`src/rtl/sprite_palette_pkg.sv`:
```
// Shared types and helpers for the sprite palette unit.
// grey_ramp gives the power-on contents of every palette entry.
package sprite_palette_pkg;

    localparam int FLASH_CNT_W = 8;
    localparam int DEF_CHAN_W  = 4;

    typedef struct packed {
        logic [DEF_CHAN_W-1:0] red;
        logic [DEF_CHAN_W-1:0] green;
        logic [DEF_CHAN_W-1:0] blue;
    } rgb_t;

    function automatic int grey_ramp(input int i, input int index_w, input int chan_w);
        return (i * ((1 << chan_w) - 1)) / ((1 << index_w) - 1);
    endfunction

endpackage

```
`src/rtl/sprite_palette_unit_if.sv`:
```
// Lookup request/response and palette write bus of the sprite palette unit.
// The renderer side is the master, the palette unit the slave.
interface sprite_palette_unit_if #(
    parameter int INDEX_W = 4,
    parameter int CHAN_W  = 4
);
    logic                  in_valid;
    logic [3:0]            in_pal_sel;
    logic [INDEX_W-1:0]    in_index;

    logic                  out_valid;
    logic [CHAN_W-1:0]     out_red;
    logic [CHAN_W-1:0]     out_green;
    logic [CHAN_W-1:0]     out_blue;
    logic                  out_transparent;

    logic                  wr_en;
    logic [3:0]            wr_pal;
    logic [INDEX_W-1:0]    wr_index;
    logic [3*CHAN_W-1:0]   wr_rgb;

    modport master (
        output in_valid, in_pal_sel, in_index,
        output wr_en, wr_pal, wr_index, wr_rgb,
        input  out_valid, out_red, out_green, out_blue, out_transparent
    );

    modport slave (
        input  in_valid, in_pal_sel, in_index,
        input  wr_en, wr_pal, wr_index, wr_rgb,
        output out_valid, out_red, out_green, out_blue, out_transparent
    );
endinterface

```
`src/rtl/palette_flash_ctrl.sv`:
```
// Frame-counted damage-flash counter; flash is shown on odd counts.
module palette_flash_ctrl
    import sprite_palette_pkg::*;
#(
    parameter int FLASH_FRAMES = 8
) (
    input  logic clk,
    input  logic reset_n,
    input  logic frame_start,
    input  logic flash_trigger,
    output logic flash_on,
    output logic flash_active
);

    logic [FLASH_CNT_W-1:0] cnt_q, cnt_d;
    logic                   flash_active_q, flash_active_d;

    // A trigger always wins over a frame tick, and restarts an active flash.
    always_comb begin
        cnt_d = cnt_q;
        if (flash_trigger) begin
            cnt_d = FLASH_CNT_W'(FLASH_FRAMES);
        end else if (frame_start && (cnt_q != '0)) begin
            cnt_d = cnt_q - FLASH_CNT_W'(1);
        end
        flash_active_d = (cnt_d != '0);
    end

    always_ff @(posedge clk or negedge reset_n) begin
        if (!reset_n) begin
            cnt_q          <= '0;
            flash_active_q <= 1'b0;
        end else begin
            cnt_q          <= cnt_d;
            flash_active_q <= flash_active_d;
        end
    end

    assign flash_on     = (cnt_q != '0) && cnt_q[0];
    assign flash_active = flash_active_q;

endmodule

```
`src/rtl/sprite_palette_unit.sv`:
```
// Two-stage runtime-programmable palette lookup with transparency flag
// and damage-flash override.
module sprite_palette_unit
    import sprite_palette_pkg::*;
#(
    parameter int                  INDEX_W         = 4,
    parameter int                  CHAN_W          = 4,
    parameter int                  NUM_PALETTES    = 4,
    parameter int                  TRANSPARENT_IDX = 0,
    parameter int                  FLASH_FRAMES    = 8,
    parameter logic [3*CHAN_W-1:0] FLASH_RGB       = '1
) (
    input  logic                 clk,
    input  logic                 reset_n,
    sprite_palette_unit_if.slave bus,
    input  logic                 frame_start,
    input  logic                 flash_trigger,
    output logic                 flash_active
);

    localparam int         ENTRIES  = 1 << INDEX_W;
    localparam logic [4:0] NUM_PAL5 = 5'(NUM_PALETTES);

    typedef logic [3*CHAN_W-1:0] entry_t;

    entry_t     pal_q [NUM_PALETTES][ENTRIES];
    entry_t     pal_d [NUM_PALETTES][ENTRIES];
    logic       wr_hit;
    logic [3:0] rd_pal;
    entry_t     rd_rgb;
    logic       flash_on;

    logic   s1_valid_q, s1_valid_d;
    logic   s1_transparent_q, s1_transparent_d;
    logic   s1_flash_on_q, s1_flash_on_d;
    entry_t s1_rgb_q, s1_rgb_d;

    logic   out_valid_q, out_valid_d;
    logic   out_transparent_q, out_transparent_d;
    entry_t out_rgb_q, out_rgb_d;

    palette_flash_ctrl #(.FLASH_FRAMES(FLASH_FRAMES)) u_flash (
        .clk          (clk),
        .reset_n      (reset_n),
        .frame_start  (frame_start),
        .flash_trigger(flash_trigger),
        .flash_on     (flash_on),
        .flash_active (flash_active)
    );

    always_comb begin
        pal_d  = pal_q;
        wr_hit = bus.wr_en && ({1'b0, bus.wr_pal} < NUM_PAL5);
        for (int p = 0; p < NUM_PALETTES; p++) begin
            for (int e = 0; e < ENTRIES; e++) begin
                if (wr_hit && (bus.wr_pal == 4'(p)) && (bus.wr_index == INDEX_W'(e))) begin
                    pal_d[p][e] = bus.wr_rgb;
                end
            end
        end
    end

    // Reads see pal_q, so a same-cycle write to the same entry returns the old value.
    always_comb begin
        rd_pal = ({1'b0, bus.in_pal_sel} < NUM_PAL5) ? bus.in_pal_sel : 4'd0;
        rd_rgb = '0;
        for (int p = 0; p < NUM_PALETTES; p++) begin
            for (int e = 0; e < ENTRIES; e++) begin
                if ((rd_pal == 4'(p)) && (bus.in_index == INDEX_W'(e))) begin
                    rd_rgb = pal_q[p][e];
                end
            end
        end
    end

    always_comb begin
        s1_valid_d       = bus.in_valid;
        s1_transparent_d = (bus.in_index == INDEX_W'(TRANSPARENT_IDX));
        s1_flash_on_d    = flash_on;
        s1_rgb_d         = rd_rgb;

        out_valid_d       = s1_valid_q;
        out_transparent_d = out_transparent_q;
        out_rgb_d         = out_rgb_q;
        if (s1_valid_q) begin
            out_transparent_d = s1_transparent_q;
            out_rgb_d = (s1_flash_on_q && !s1_transparent_q) ? FLASH_RGB : s1_rgb_q;
        end
    end

    always_ff @(posedge clk or negedge reset_n) begin
        if (!reset_n) begin
            for (int p = 0; p < NUM_PALETTES; p++) begin
                for (int e = 0; e < ENTRIES; e++) begin
                    pal_q[p][e] <= {3{CHAN_W'(grey_ramp(e, INDEX_W, CHAN_W))}};
                end
            end
            s1_valid_q        <= 1'b0;
            s1_transparent_q  <= 1'b0;
            s1_flash_on_q     <= 1'b0;
            s1_rgb_q          <= '0;
            out_valid_q       <= 1'b0;
            out_transparent_q <= 1'b0;
            out_rgb_q         <= '0;
        end else begin
            pal_q             <= pal_d;
            s1_valid_q        <= s1_valid_d;
            s1_transparent_q  <= s1_transparent_d;
            s1_flash_on_q     <= s1_flash_on_d;
            s1_rgb_q          <= s1_rgb_d;
            out_valid_q       <= out_valid_d;
            out_transparent_q <= out_transparent_d;
            out_rgb_q         <= out_rgb_d;
        end
    end

    assign bus.out_valid       = out_valid_q;
    assign bus.out_transparent = out_transparent_q;
    assign bus.out_red         = out_rgb_q[3*CHAN_W-1:2*CHAN_W];
    assign bus.out_green       = out_rgb_q[2*CHAN_W-1:CHAN_W];
    assign bus.out_blue        = out_rgb_q[CHAN_W-1:0];

endmodule

```
`src/flat_wrapper.sv`:
```
// flat-port wrapper written by rule: the top's interface ports become plain ports
module sprite_palette_unit_flat import sprite_palette_pkg::*;
#(
    parameter int                  INDEX_W         = 4,
    parameter int                  CHAN_W          = 4,
    parameter int                  NUM_PALETTES    = 4,
    parameter int                  TRANSPARENT_IDX = 0,
    parameter int                  FLASH_FRAMES    = 8,
    parameter logic [3*CHAN_W-1:0] FLASH_RGB       = '1
)
  (clk, reset_n, frame_start, flash_trigger, flash_active, bus_in_valid, bus_in_pal_sel, bus_in_index, bus_wr_en, bus_wr_pal, bus_wr_index, bus_wr_rgb, bus_out_valid, bus_out_red, bus_out_green, bus_out_blue, bus_out_transparent);
  sprite_palette_unit_if #(.INDEX_W(INDEX_W), .CHAN_W(CHAN_W)) bus_i ();
  input  logic clk;
  input  logic reset_n;
  input  logic frame_start;
  input  logic flash_trigger;
  output logic flash_active;
  input wire logic [$bits(bus_i.in_valid)-1:0] bus_in_valid;
  input wire logic [$bits(bus_i.in_pal_sel)-1:0] bus_in_pal_sel;
  input wire logic [$bits(bus_i.in_index)-1:0] bus_in_index;
  input wire logic [$bits(bus_i.wr_en)-1:0] bus_wr_en;
  input wire logic [$bits(bus_i.wr_pal)-1:0] bus_wr_pal;
  input wire logic [$bits(bus_i.wr_index)-1:0] bus_wr_index;
  input wire logic [$bits(bus_i.wr_rgb)-1:0] bus_wr_rgb;
  output wire logic [$bits(bus_i.out_valid)-1:0] bus_out_valid;
  output wire logic [$bits(bus_i.out_red)-1:0] bus_out_red;
  output wire logic [$bits(bus_i.out_green)-1:0] bus_out_green;
  output wire logic [$bits(bus_i.out_blue)-1:0] bus_out_blue;
  output wire logic [$bits(bus_i.out_transparent)-1:0] bus_out_transparent;
  assign bus_i.in_valid = bus_in_valid;
  assign bus_i.in_pal_sel = bus_in_pal_sel;
  assign bus_i.in_index = bus_in_index;
  assign bus_i.wr_en = bus_wr_en;
  assign bus_i.wr_pal = bus_wr_pal;
  assign bus_i.wr_index = bus_wr_index;
  assign bus_i.wr_rgb = bus_wr_rgb;
  assign bus_out_valid = bus_i.out_valid;
  assign bus_out_red = bus_i.out_red;
  assign bus_out_green = bus_i.out_green;
  assign bus_out_blue = bus_i.out_blue;
  assign bus_out_transparent = bus_i.out_transparent;
  sprite_palette_unit #(.INDEX_W(INDEX_W), .CHAN_W(CHAN_W), .NUM_PALETTES(NUM_PALETTES), .TRANSPARENT_IDX(TRANSPARENT_IDX), .FLASH_FRAMES(FLASH_FRAMES), .FLASH_RGB(FLASH_RGB)) u_core (.clk(clk), .reset_n(reset_n), .bus(bus_i), .frame_start(frame_start), .flash_trigger(flash_trigger), .flash_active(flash_active));
endmodule
```
`config.mk`:
```
export PLATFORM = ihp-sg13g2
export DESIGN_NAME = sprite_palette_unit_flat
export DESIGN_NICKNAME = d
export VERILOG_FILES = /design/src/rtl/sprite_palette_pkg.sv /design/src/rtl/sprite_palette_unit_if.sv /design/src/rtl/palette_flash_ctrl.sv /design/src/rtl/sprite_palette_unit.sv /design/src/flat_wrapper.sv
export SDC_FILE = /design/constraint.sdc
export NUM_CORES = 1
export LEC_CHECK = 0
export ABC_AREA = 1
export BUFFER_PORTS_ARGS = -buffer_cell sg13g2_buf_2
export CAP_MARGIN = 20
export CORE_ASPECT_RATIO = 1.75
export CORE_MARGIN = 35
export CORE_UTILIZATION = 35
export CTS_BUF_LIST = sg13g2_buf_8
export DETAILED_ROUTE_END_ITERATION = 8
export GPL_TIMING_DRIVEN = 0
export RECOVER_POWER = 50
export SETUP_SLACK_MARGIN = 0.3
export SYNTH_ARGS = -nofsm -noshare
export SYNTH_HDL_FRONTEND = slang
export SYNTH_SLANG_ARGS = --single-unit
```
`constraint.sdc`:
```
create_clock -name clk -period 1.05 [get_ports clk]
set_input_delay 0.0525 -clock clk [delete_from_list [all_inputs] [get_ports clk]]
set_output_delay 0.0525 -clock clk [all_outputs]
set_load 0.1 [all_outputs]
```
==> results of run 1 <==
-- registers in the layout (all words and copies together), names as in the netlist, 8 cells and up --
| signal | flops |
|---|---|
| u_core.s1_rgb_q | 12 |
| u_core.out_rgb_q | 12 |
| u_core.u_flash.cnt_q | 8 |
| u_core.pal_q | 768 |
-- cell type report --
class	count	area [sq um]	share of cell area (%)
Clock inverter	1	7.26	0.00761
Sequential cell	806	39500	41.4
Buffer	368	9860	10.3
Inverter	400	2380	2.50
Clock buffer	129	3040	3.19
Multi-Input combinational cell	2585	24700	25.9
Timing Repair Buffer	835	15800	16.6
-- timing repair --
item | in CTS | in global routing
pin swaps | 155 | 114
setup endpoints to repair | 1560 | 1266
setup buffers | 156 | 214
endpoints found under the hold margin | 34 | 13
resized for setup | 535 | 650
hold buffers | 14 | 4
-- cell usage after synthesis (all sizes together) --
cell       n  area (sq um)
nor2     212          2010
mux2       1          18.1
dfrbpq   806         39500
a22oi    349          3790
and2      14           127
inv      400          2320
buf      368          5240
nor4       4          65.3
nand3     18           163
o21ai    784          7110
xor2       1          14.5
nand2   1117          8320
nor2b      2          18.1
nand2b    37           412
a21oi     14           132
nor3      18           207
nand4     14           152
-- per-stage QoR --
step	hold slack (ns)	power, mW	instances
floorplan	0.0847	46.6	4159
global route	-0.0466	68.2	5124
finish	0.0163	67.5	5124
CTS	-0.0308	66.0	4904
global placement	0.146	50.0	4188
detailed placement	0.147	49.2	4604
-- critical path, cell delays in order --
cell and delay, ns:
buf_16 0.06, nor2_2 0.07, buf_8 0.09, o21ai_1 0.09
buf_8 0.13, buf_16 0.08, buf_16 0.08, nand2b_2 0.05
inv_4 0.04, buf_16 0.07, buf_16 0.07, buf_16 0.07
a22oi_1 0.37, nand2_1 0.17, nor2_2 0.08, nand2_2 0.11
nor2_2 0.07, nand2_2 0.10
-- cell families (layout without fill, tap and decap cells) --
family	after synthesis	count (layout)	share of synthesized area, %
muxes	1	1	0.0261
and+or+nand+nor	1436	1436	16.5
xor gates and xnor gates	1	1	0.0209
AOI/OAI and AO/OA	1147	1147	15.9
DFF	806	806	56.7
buffers and inverters	768	1733	10.9
-- power by group through the flow --
stage / logic (mW) / registers (mW) / clock network, mW
4_1_cts: 4.70 / 44.3 / 17.0
6_report: 5.50 / 44.5 / 17.6
5_1_grt: 5.63 / 44.5 / 18.1
3_5_place_dp: 4.38 / 44.8 / 0
2_1_floorplan: 1.81 / 44.8 / 0
3_3_place_gp: 3.93 / 46.1 / 0
-- per-layer routing --
layer	up-vias	track usage [%]	wire length, microns
Metal1	16200	-	-
Metal2	19800	32.4	123000
Metal3	4356	17.9	107000
Metal4	686	12.5	95000
Metal5	-	0.0341	4270
-- path summary, 6_finish.rpt --
kind,endpoint,startpoint,cells past startpoint
setup / recovery,u_core.s1_rgb_q[1],bus_in_pal_sel[2],18
hold / removal,u_core.u_flash.cnt_q[0],frame_start,6
setup reg to reg,u_core.s1_rgb_q[7],u_core.pal_q[307],6
hold reg to reg,u_core.bus.out_valid,u_core.out_valid_d,0
max in group asynchronous,u_core.pal_q[282],reset_n,7
min in group asynchronous,u_core.pal_q[96],reset_n,3
==> reports/results.ini, run 1 <==
[status]
status=finished with violations
violations=fanout limit, setup timing

[drt]
wl_microns=329000
drt_iter0_markers=6583
viasPerCell=8.02
wire_per_inst_microns=64.1
drt-pass1-iter-count=8
ant_nets=0
drc=0
dr_total_vias=41100

[power_and_ir_drop]
ir_worst_vdd_v=0.0125
p_leak_nw=7280
p_sw_mw=13.1
clockPowerShare_pct=26.0
pwr-share-seq_pct=65.8
p_per_area_nw_per_um2=708
swShare_pct=19.3
pwr-share-comb_pct=8.1
internal_power_mw=54.5

[placement]
post_dp_cell_area_sq_um=79500
place_hpwl_microns=261000
gp_congestion=0.679
place_ws_ns=-1.86
io_buffer_count=29

[worst_setup_path]
arrival_ns=1.88
crit_path_end_kind=flip-flop
cp_data_required_time_ns=1.33
start_kind=input pin
critPathKind=in2reg
worstPathMaxFanout=7
worst-r2r-setup-slack_ns=-0.37

[finish]
drive_above_1_share_pct=34.0
final_common_cell=dfrbpq_1
stdcell_area_sq_um=95300
fillers=10900
final_util_pct=48.3
final_cell_mix=787 x dfrbpq_1, 784 x o21ai_1, 613 x nand2_2, 504 x nand2_1, 430 x buf_1
area_delta_synth_final_pct=37.0
diodes=0
layout.nets=5148

[die]
rows=155
die_y_microns=660
die_area_sq_um=269000
start_util_pct=35.3
ios=49
taps=0
die_w_microns=407
core_sq_um=197000

[worst_hold_path]
hold_path.class=in2reg

[timing]
slew_violations=0
max_freq_ghz=0.627
fin_skew_ns=0.0180
setup_viol=878
period_minus_slack_ns=1.59
finalCritPeriodShare_pct=152
drv_fanout=1
setup_slack_ns=-0.545
rsz0062_at_grt=true
setup_tns_ns=-116.26
max-slew-margin-rel_pct=73.5
finalHoldViolations=0
tightest_slew_ns=0.664

[logic_synthesis]
synth_seq_cells=806
yosys_warnings=1
syn_nets=4193
ys_seq_area_share_pct=56.7
syn_area_sq_um=69600
netlist_instances=4159
synth_cell_types=30
syn_area_per_cell_sq_um=16.7

[cts]
cts_root_buf=buf_8
cts_tree=built
path_clk_slew_ns=0.03
cts_max_level=4
cts.sinks=806
clk_latency_ns=0.43
cts_made_buffers=118
clock_path_buffers=3

[global_route]
grt_usage_pct=15.0
grt_antenna_before_repair=1
grt_pass1_wl_microns=406000
grt_pass1_vias=35300
grt.overflow.total=0
grt_max_degree=17

[flow_run]
cap_violations=0

Power figures use the tool's default switching activity.
==> inputs of run 2 (changes only) <==
--- a/config.mk
+++ b/config.mk
@@ -8,7 +8,7 @@
 export ABC_AREA = 1
 export BUFFER_PORTS_ARGS = -buffer_cell sg13g2_buf_2
 export CAP_MARGIN = 20
-export CORE_ASPECT_RATIO = 1.75
+export CORE_ASPECT_RATIO = 0.6
 export CORE_MARGIN = 35
 export CORE_UTILIZATION = 35
 export CTS_BUF_LIST = sg13g2_buf_8
==> reports/results.ini, run 2 (synthesis results as in run 1) <==
[power_and_ir_drop]
p_leak_nw=7280
internal_power_mw=54.1
swShare_pct=19.4
pwr-share-seq_pct=66.2
p_sw_mw=13.0
pwr-share-comb_pct=7.5
ir_worst_vdd_v=0.0224
clockPowerShare_pct=26.3
p_per_area_nw_per_um2=723

[global_route]
grt_usage_pct=14.4
grt_pass1_vias=36000
grt_antenna_before_repair=0
grt_max_degree=17
grt.overflow.total=0
grt_pass1_wl_microns=396000

[worst_setup_path]
crit_path_end_kind=flip-flop
critical_path.cell_chain=buf_16 -> nor2_2 -> buf_1 -> nand3_1 -> buf_8 -> buf_16 -> buf_16 -> buf_16 -> buf_4 -> nor2_2 -> buf_8 -> buf_8 -> a22oi_1 -> nand2_2 -> nor2_2 -> nand2_2 -> nor2_2 -> nand2_2
path_buf_inv=9
start_kind=input pin
worst-r2r-setup-slack_ns=-0.53
cp_data_required_time_ns=1.32
critPathTopFamily=simple AND/OR/NAND/NOR gates
slowest_stage=a22oi_1
critPathKind=in2reg
worstPathMaxFanout=8
arrival_ns=2.10
critical-path-max-stage-delay_ns=0.49

[placement]
io_buffer_count=29
placed_cells=4607
gp_congestion=0.717
place_hpwl_microns=251000

[timing]
fin_skew_ns=0.0235
slew_violations=0
drv_fanout=1
tightest_slew_ns=0.739
whs_ns=0.0507
setup_tns_ns=-114.71
finalHoldViolations=0
finalCritPeriodShare_pct=174
max_freq_ghz=0.546
setup_slack_ns=-0.782
period_minus_slack_ns=1.83
setup_viol=822
rsz0062_at_grt=true
max-slew-margin-rel_pct=70.5

[cts]
clk_latency_ns=0.43
cts_tree=built
cts.sinks=806
cts_made_buffers=118
clock_path_buffers=3
cts_root_buf=buf_8
cts_max_level=4
path_clk_slew_ns=0.03

[flow_run]
cap_violations=0

[die]
ios=49
core_sq_um=196000
start_util_pct=35.5
taps=0
die_w_microns=646
rows=90
die_y_microns=415
die_area_sq_um=268000

[worst_hold_path]
hold_path.class=in2reg

[drt]
drt_iter0_markers=4465
drc=0
viasPerCell=7.60
ant_nets=0
dr_total_vias=38400
wire_per_inst_microns=62.4
drt-pass1-iter-count=5
wl_microns=315000

[finish]
area_delta_synth_final_pct=33.5
drive_above_1_share_pct=32.6
layout.nets=5075
stdcell_count=5051
largest_registers=u_core.pal_q: 768 flops, u_core.out_rgb_q: 12 flops, u_core.s1_rgb_q: 12 flops
final_common_cell=dfrbpq_1
regMostFlops=u_core.pal_q
final_util_pct=47.4
final_cell_mix=800 x dfrbpq_1, 784 x o21ai_1, 619 x nand2_2, 498 x nand2_1, 443 x buf_1
largest_reg_flops=768
diodes=0

[status]
status=finished with violations
violations=fanout limit, setup timing

## run 2: metal layers
metal	wire [microns]	part of all wire [%]	GRT usage, %
Metal5	34900	11	5.07
Metal3	152000	48	26.6
Metal4	27100	8.6	1.69
Metal2	101000	32	23.6
## run 2: power groups by stage
stage | registers, mW | clock network (mW) | logic [mW]
6_report | 44.5 | 17.6 | 5.05
5_1_grt | 44.5 | 18.2 | 5.14
4_1_cts | 44.4 | 17.0 | 4.66
3_5_place_dp | 44.8 | 0 | 4.36
3_3_place_gp | 46.1 | 0 | 3.94
2_1_floorplan | 44.8 | 0 | 1.81
## run 2: stage by stage
| step | power [mW] | area, sq um | setup slack (ns) |
|---|---|---|---|
| final | 67.1 | 92900 | -0.782 |
| after global routing | 67.8 | 92900 | -0.625 |
| after CTS | 66.1 | 87400 | -0.460 |
| after detailed placement | 49.2 | 79500 | -2.04 |
| after global placement | 50.1 | 76500 | -10.11 |
| after floorplan | 46.6 | 76200 | 0.0405 |
## run 2: worst paths after layout
| path | from | end | depth (start not counted) |
|---|---|---|---|
| min in group asynchronous | reset_n | u_core.pal_q[718] | 3 |
| worst min-delay path | frame_start | u_core.u_flash.cnt_q[4] | 5 |
| worst min register to register | u_core.out_valid_d | u_core.bus.out_valid | 0 |
| worst max register to register | u_core.pal_q[47] | u_core.s1_rgb_q[11] | 7 |
| max in group asynchronous | reset_n | u_core.pal_q[693] | 7 |
| worst max-delay path | bus_in_pal_sel[2] | u_core.s1_rgb_q[11] | 18 |
## run 2: worst register-to-register path, delay by kind of cell (launching register included)
kind / cells / stage delay [ns]
buffers and inverters: 1 / 0.09
and+or+nand+nor: 5 / 0.65
DFF: 1 / 0.19
AOI/OAI and AO/OA: 1 / 0.50
## run 2: area by class of cell
cell class              count  area, sq um
plain buffers             368         9790
clock buffers             129         3040
clock inverters             1         7.26
fillers                 10900       103000
inverters                 400         2390
multi-input cells        2585        24700
flip-flops and latches    806        39500
repair buffers            762        13400
## run 2: timing repair
| item | in CTS | in global routing |
|---|---|---|
| pin swaps | 141 | 89 |
| resized for setup | 501 | 527 |
| setup endpoints to repair | 1545 | 1210 |
| setup buffers | 132 | 166 |
| hold endpoints to repair | 28 | 3 |
| cloned | 0 | 0 |
| hold buffers | 15 | 1 |
==> inputs of run 3 (changes only) <==
--- a/config.mk
+++ b/config.mk
@@ -15,7 +15,6 @@
 export DETAILED_ROUTE_END_ITERATION = 8
 export GPL_TIMING_DRIVEN = 0
 export RECOVER_POWER = 50
-export SETUP_SLACK_MARGIN = 0.3
 export SYNTH_ARGS = -nofsm -noshare
 export SYNTH_HDL_FRONTEND = slang
 export SYNTH_SLANG_ARGS = --single-unit
==> constraint.sdc (replaced) <==
create_clock -name clk -period 1.7 [get_ports clk]
set_input_delay 0.085 -clock clk [delete_from_list [all_inputs] [get_ports clk]]
set_output_delay 0.085 -clock clk [all_outputs]
set_load 0.1 [all_outputs]
==> reports/results.ini, run 3 (synthesis results as in run 1) <==
[status]
status=finished with violations
violations=fanout limit, setup timing

[timing]
slew_violations=0
max-slew-margin-rel_pct=42.3
finalCritPeriodShare_pct=137
setup_slack_ns=-0.636
setup_tns_ns=-23.07
tightest_slew_ns=1.45
whs_ns=0.0543
drv_fanout=1
setup_viol=122
period_minus_slack_ns=2.34
fin_skew_ns=0.0238
finalHoldViolations=0
max_freq_ghz=0.428

[power_and_ir_drop]
p_leak_nw=7900
p_per_area_nw_per_um2=537
power.total_mw=40.8
ir_worst_vdd_v=0.0173

[finish]
regMostFlops=u_core.pal_q
largest_registers=u_core.pal_q: 768 flops, u_core.out_rgb_q: 12 flops, u_core.s1_rgb_q: 12 flops
stdcell_area_sq_um=76000
fillers=12100
layout.nets=4773
diodes=0
final_cell_mix=1048 x nand2_1, 806 x dfrbpq_1, 784 x o21ai_1, 530 x buf_1, 376 x inv_1
final_util_pct=38.8
stdcell_count=4749
area_delta_synth_final_pct=9.24
drive_above_1_share_pct=13.9
final_common_cell=nand2_1
largest_reg_flops=768

[cts]
cts_tree=built
cts_max_level=4
cts_root_buf=buf_8
clock_path_buffers=3
path_clk_slew_ns=0.04
cts_made_buffers=118
clk_latency_ns=0.42
cts.sinks=806

[worst_setup_path]
reg2regPathDepth=7
slowest_stage=nor3_1
path_buf_inv=4
worstPathMaxFanout=8
critical-path-max-stage-delay_ns=1.12
critical_path.cell_chain=buf_1 -> nand2_1 -> nor3_1 -> nand2_1 -> buf_2 -> buf_4 -> buf_1 -> o21ai_1
critical_path_depth=8
critPathKind=in2reg
arrival_ns=2.59
worst-r2r-setup-slack_ns=0.09
crit_path_end_kind=flip-flop
start_kind=input pin
critPathTopFamily=simple AND/OR/NAND/NOR gates
cp_data_required_time_ns=1.96

[worst_hold_path]
hold_depth=5
hold_path.class=in2reg

[die]
die_w_microns=646
start_util_pct=35.5
taps=0
die_y_microns=415
die_area_sq_um=268000
rows=90
ios=49
core_sq_um=196000

[global_route]
grt.overflow.total=0
grt_antenna_before_repair=1
grt_usage_pct=13.7
grt_pass1_vias=35400
grt_max_degree=17
grt_pass1_wl_microns=375000

[placement]
gp_congestion=0.735
io_buffer_count=29
post_dp_cell_area_sq_um=72900
placed_cells=4607
place_ws_ns=-1.38
place_hpwl_microns=244000

[drt]
wl_metal4_microns=25000
drc=0
wl_microns=294000
viasPerCell=7.69
wire_per_inst_microns=61.9
dr_wl_metal3_microns=140000
ant_nets=0
drt_iter0_markers=4277
drt-pass1-iter-count=6
wl_metal2_microns=86700
dr_total_vias=36500
topRoutingLayerUsed=Metal5

[flow_run]
cap_violations=0

## run 3: cell count changes in the layout (fill, tap and decap cells not counted), moves of 6 or more
cell           change
dfrbpq_1           +6
buf_4             +93
nor2_2            -26
nand2_2          -550
dfrbpq_2           -6
buf_16           -286
nor2_1            +26
buf_1             +87
buf_8            -123
nand2_1          +550
buf_2             -67
inv_1              +9
dlygate4sd3_1      -9
## run 3: area by class of cell
cell class,count,area [sq um],share of cell area (%)
clock inverters,1,7.26,0.00955
multi-input cells,2585,22600,29.7
flip-flops and latches,806,39500,51.9
clock buffers,129,3040,4.00
repair buffers,460,3590,4.73
plain buffers,368,5010,6.59
inverters,400,2320,3.05
## run 3: what timing repair did
action / in CTS / in global routing
pin swaps: 34 / 11
setup buffers: 4 / 1
hold buffers: 6 / 1
gates resized for setup: 54 / 14
endpoints found under the hold margin: 15 / 1
endpoints found under the setup margin: 12 / 10
## run 3: worst paths after layout
check | end | startpoint
worst min-delay path | u_core.u_flash.cnt_q[4] | frame_start
min in group asynchronous | u_core.pal_q[306] | reset_n
worst max register to register | u_core.s1_rgb_q[2] | u_core.pal_q[2]
worst max-delay path | u_core.pal_q[536] | bus_wr_index[0]
worst min register to register | u_core.bus.out_valid | u_core.out_valid_d
max in group asynchronous | u_core.pal_q[193] | reset_n
## run 3: worst reg2reg max path: cells and delay by family, from the launching register on
kind	cells	stage delay, ns
flip-flops	1	0.20
buffers and inverters	1	0.06
AND/OR/NAND/NOR	5	0.67
AO/OA/AOI/OAI	1	0.54
## run 3: where the power goes
part           internal (mW)  total [mW]  switching (mW)
registers               26.9        27.4           0.493
clock network           5.57        10.7            5.16
logic                  0.614        2.68            2.06
total                   33.1        40.8            7.71
## run 3: metal layers
layer / up-vias / GRT usage (%)
Metal5: - / 6.57
Metal4: 968 / 1.41
Metal3: 2940 / 24.5
Metal2: 17200 / 21.2
Metal1: 15400 / -
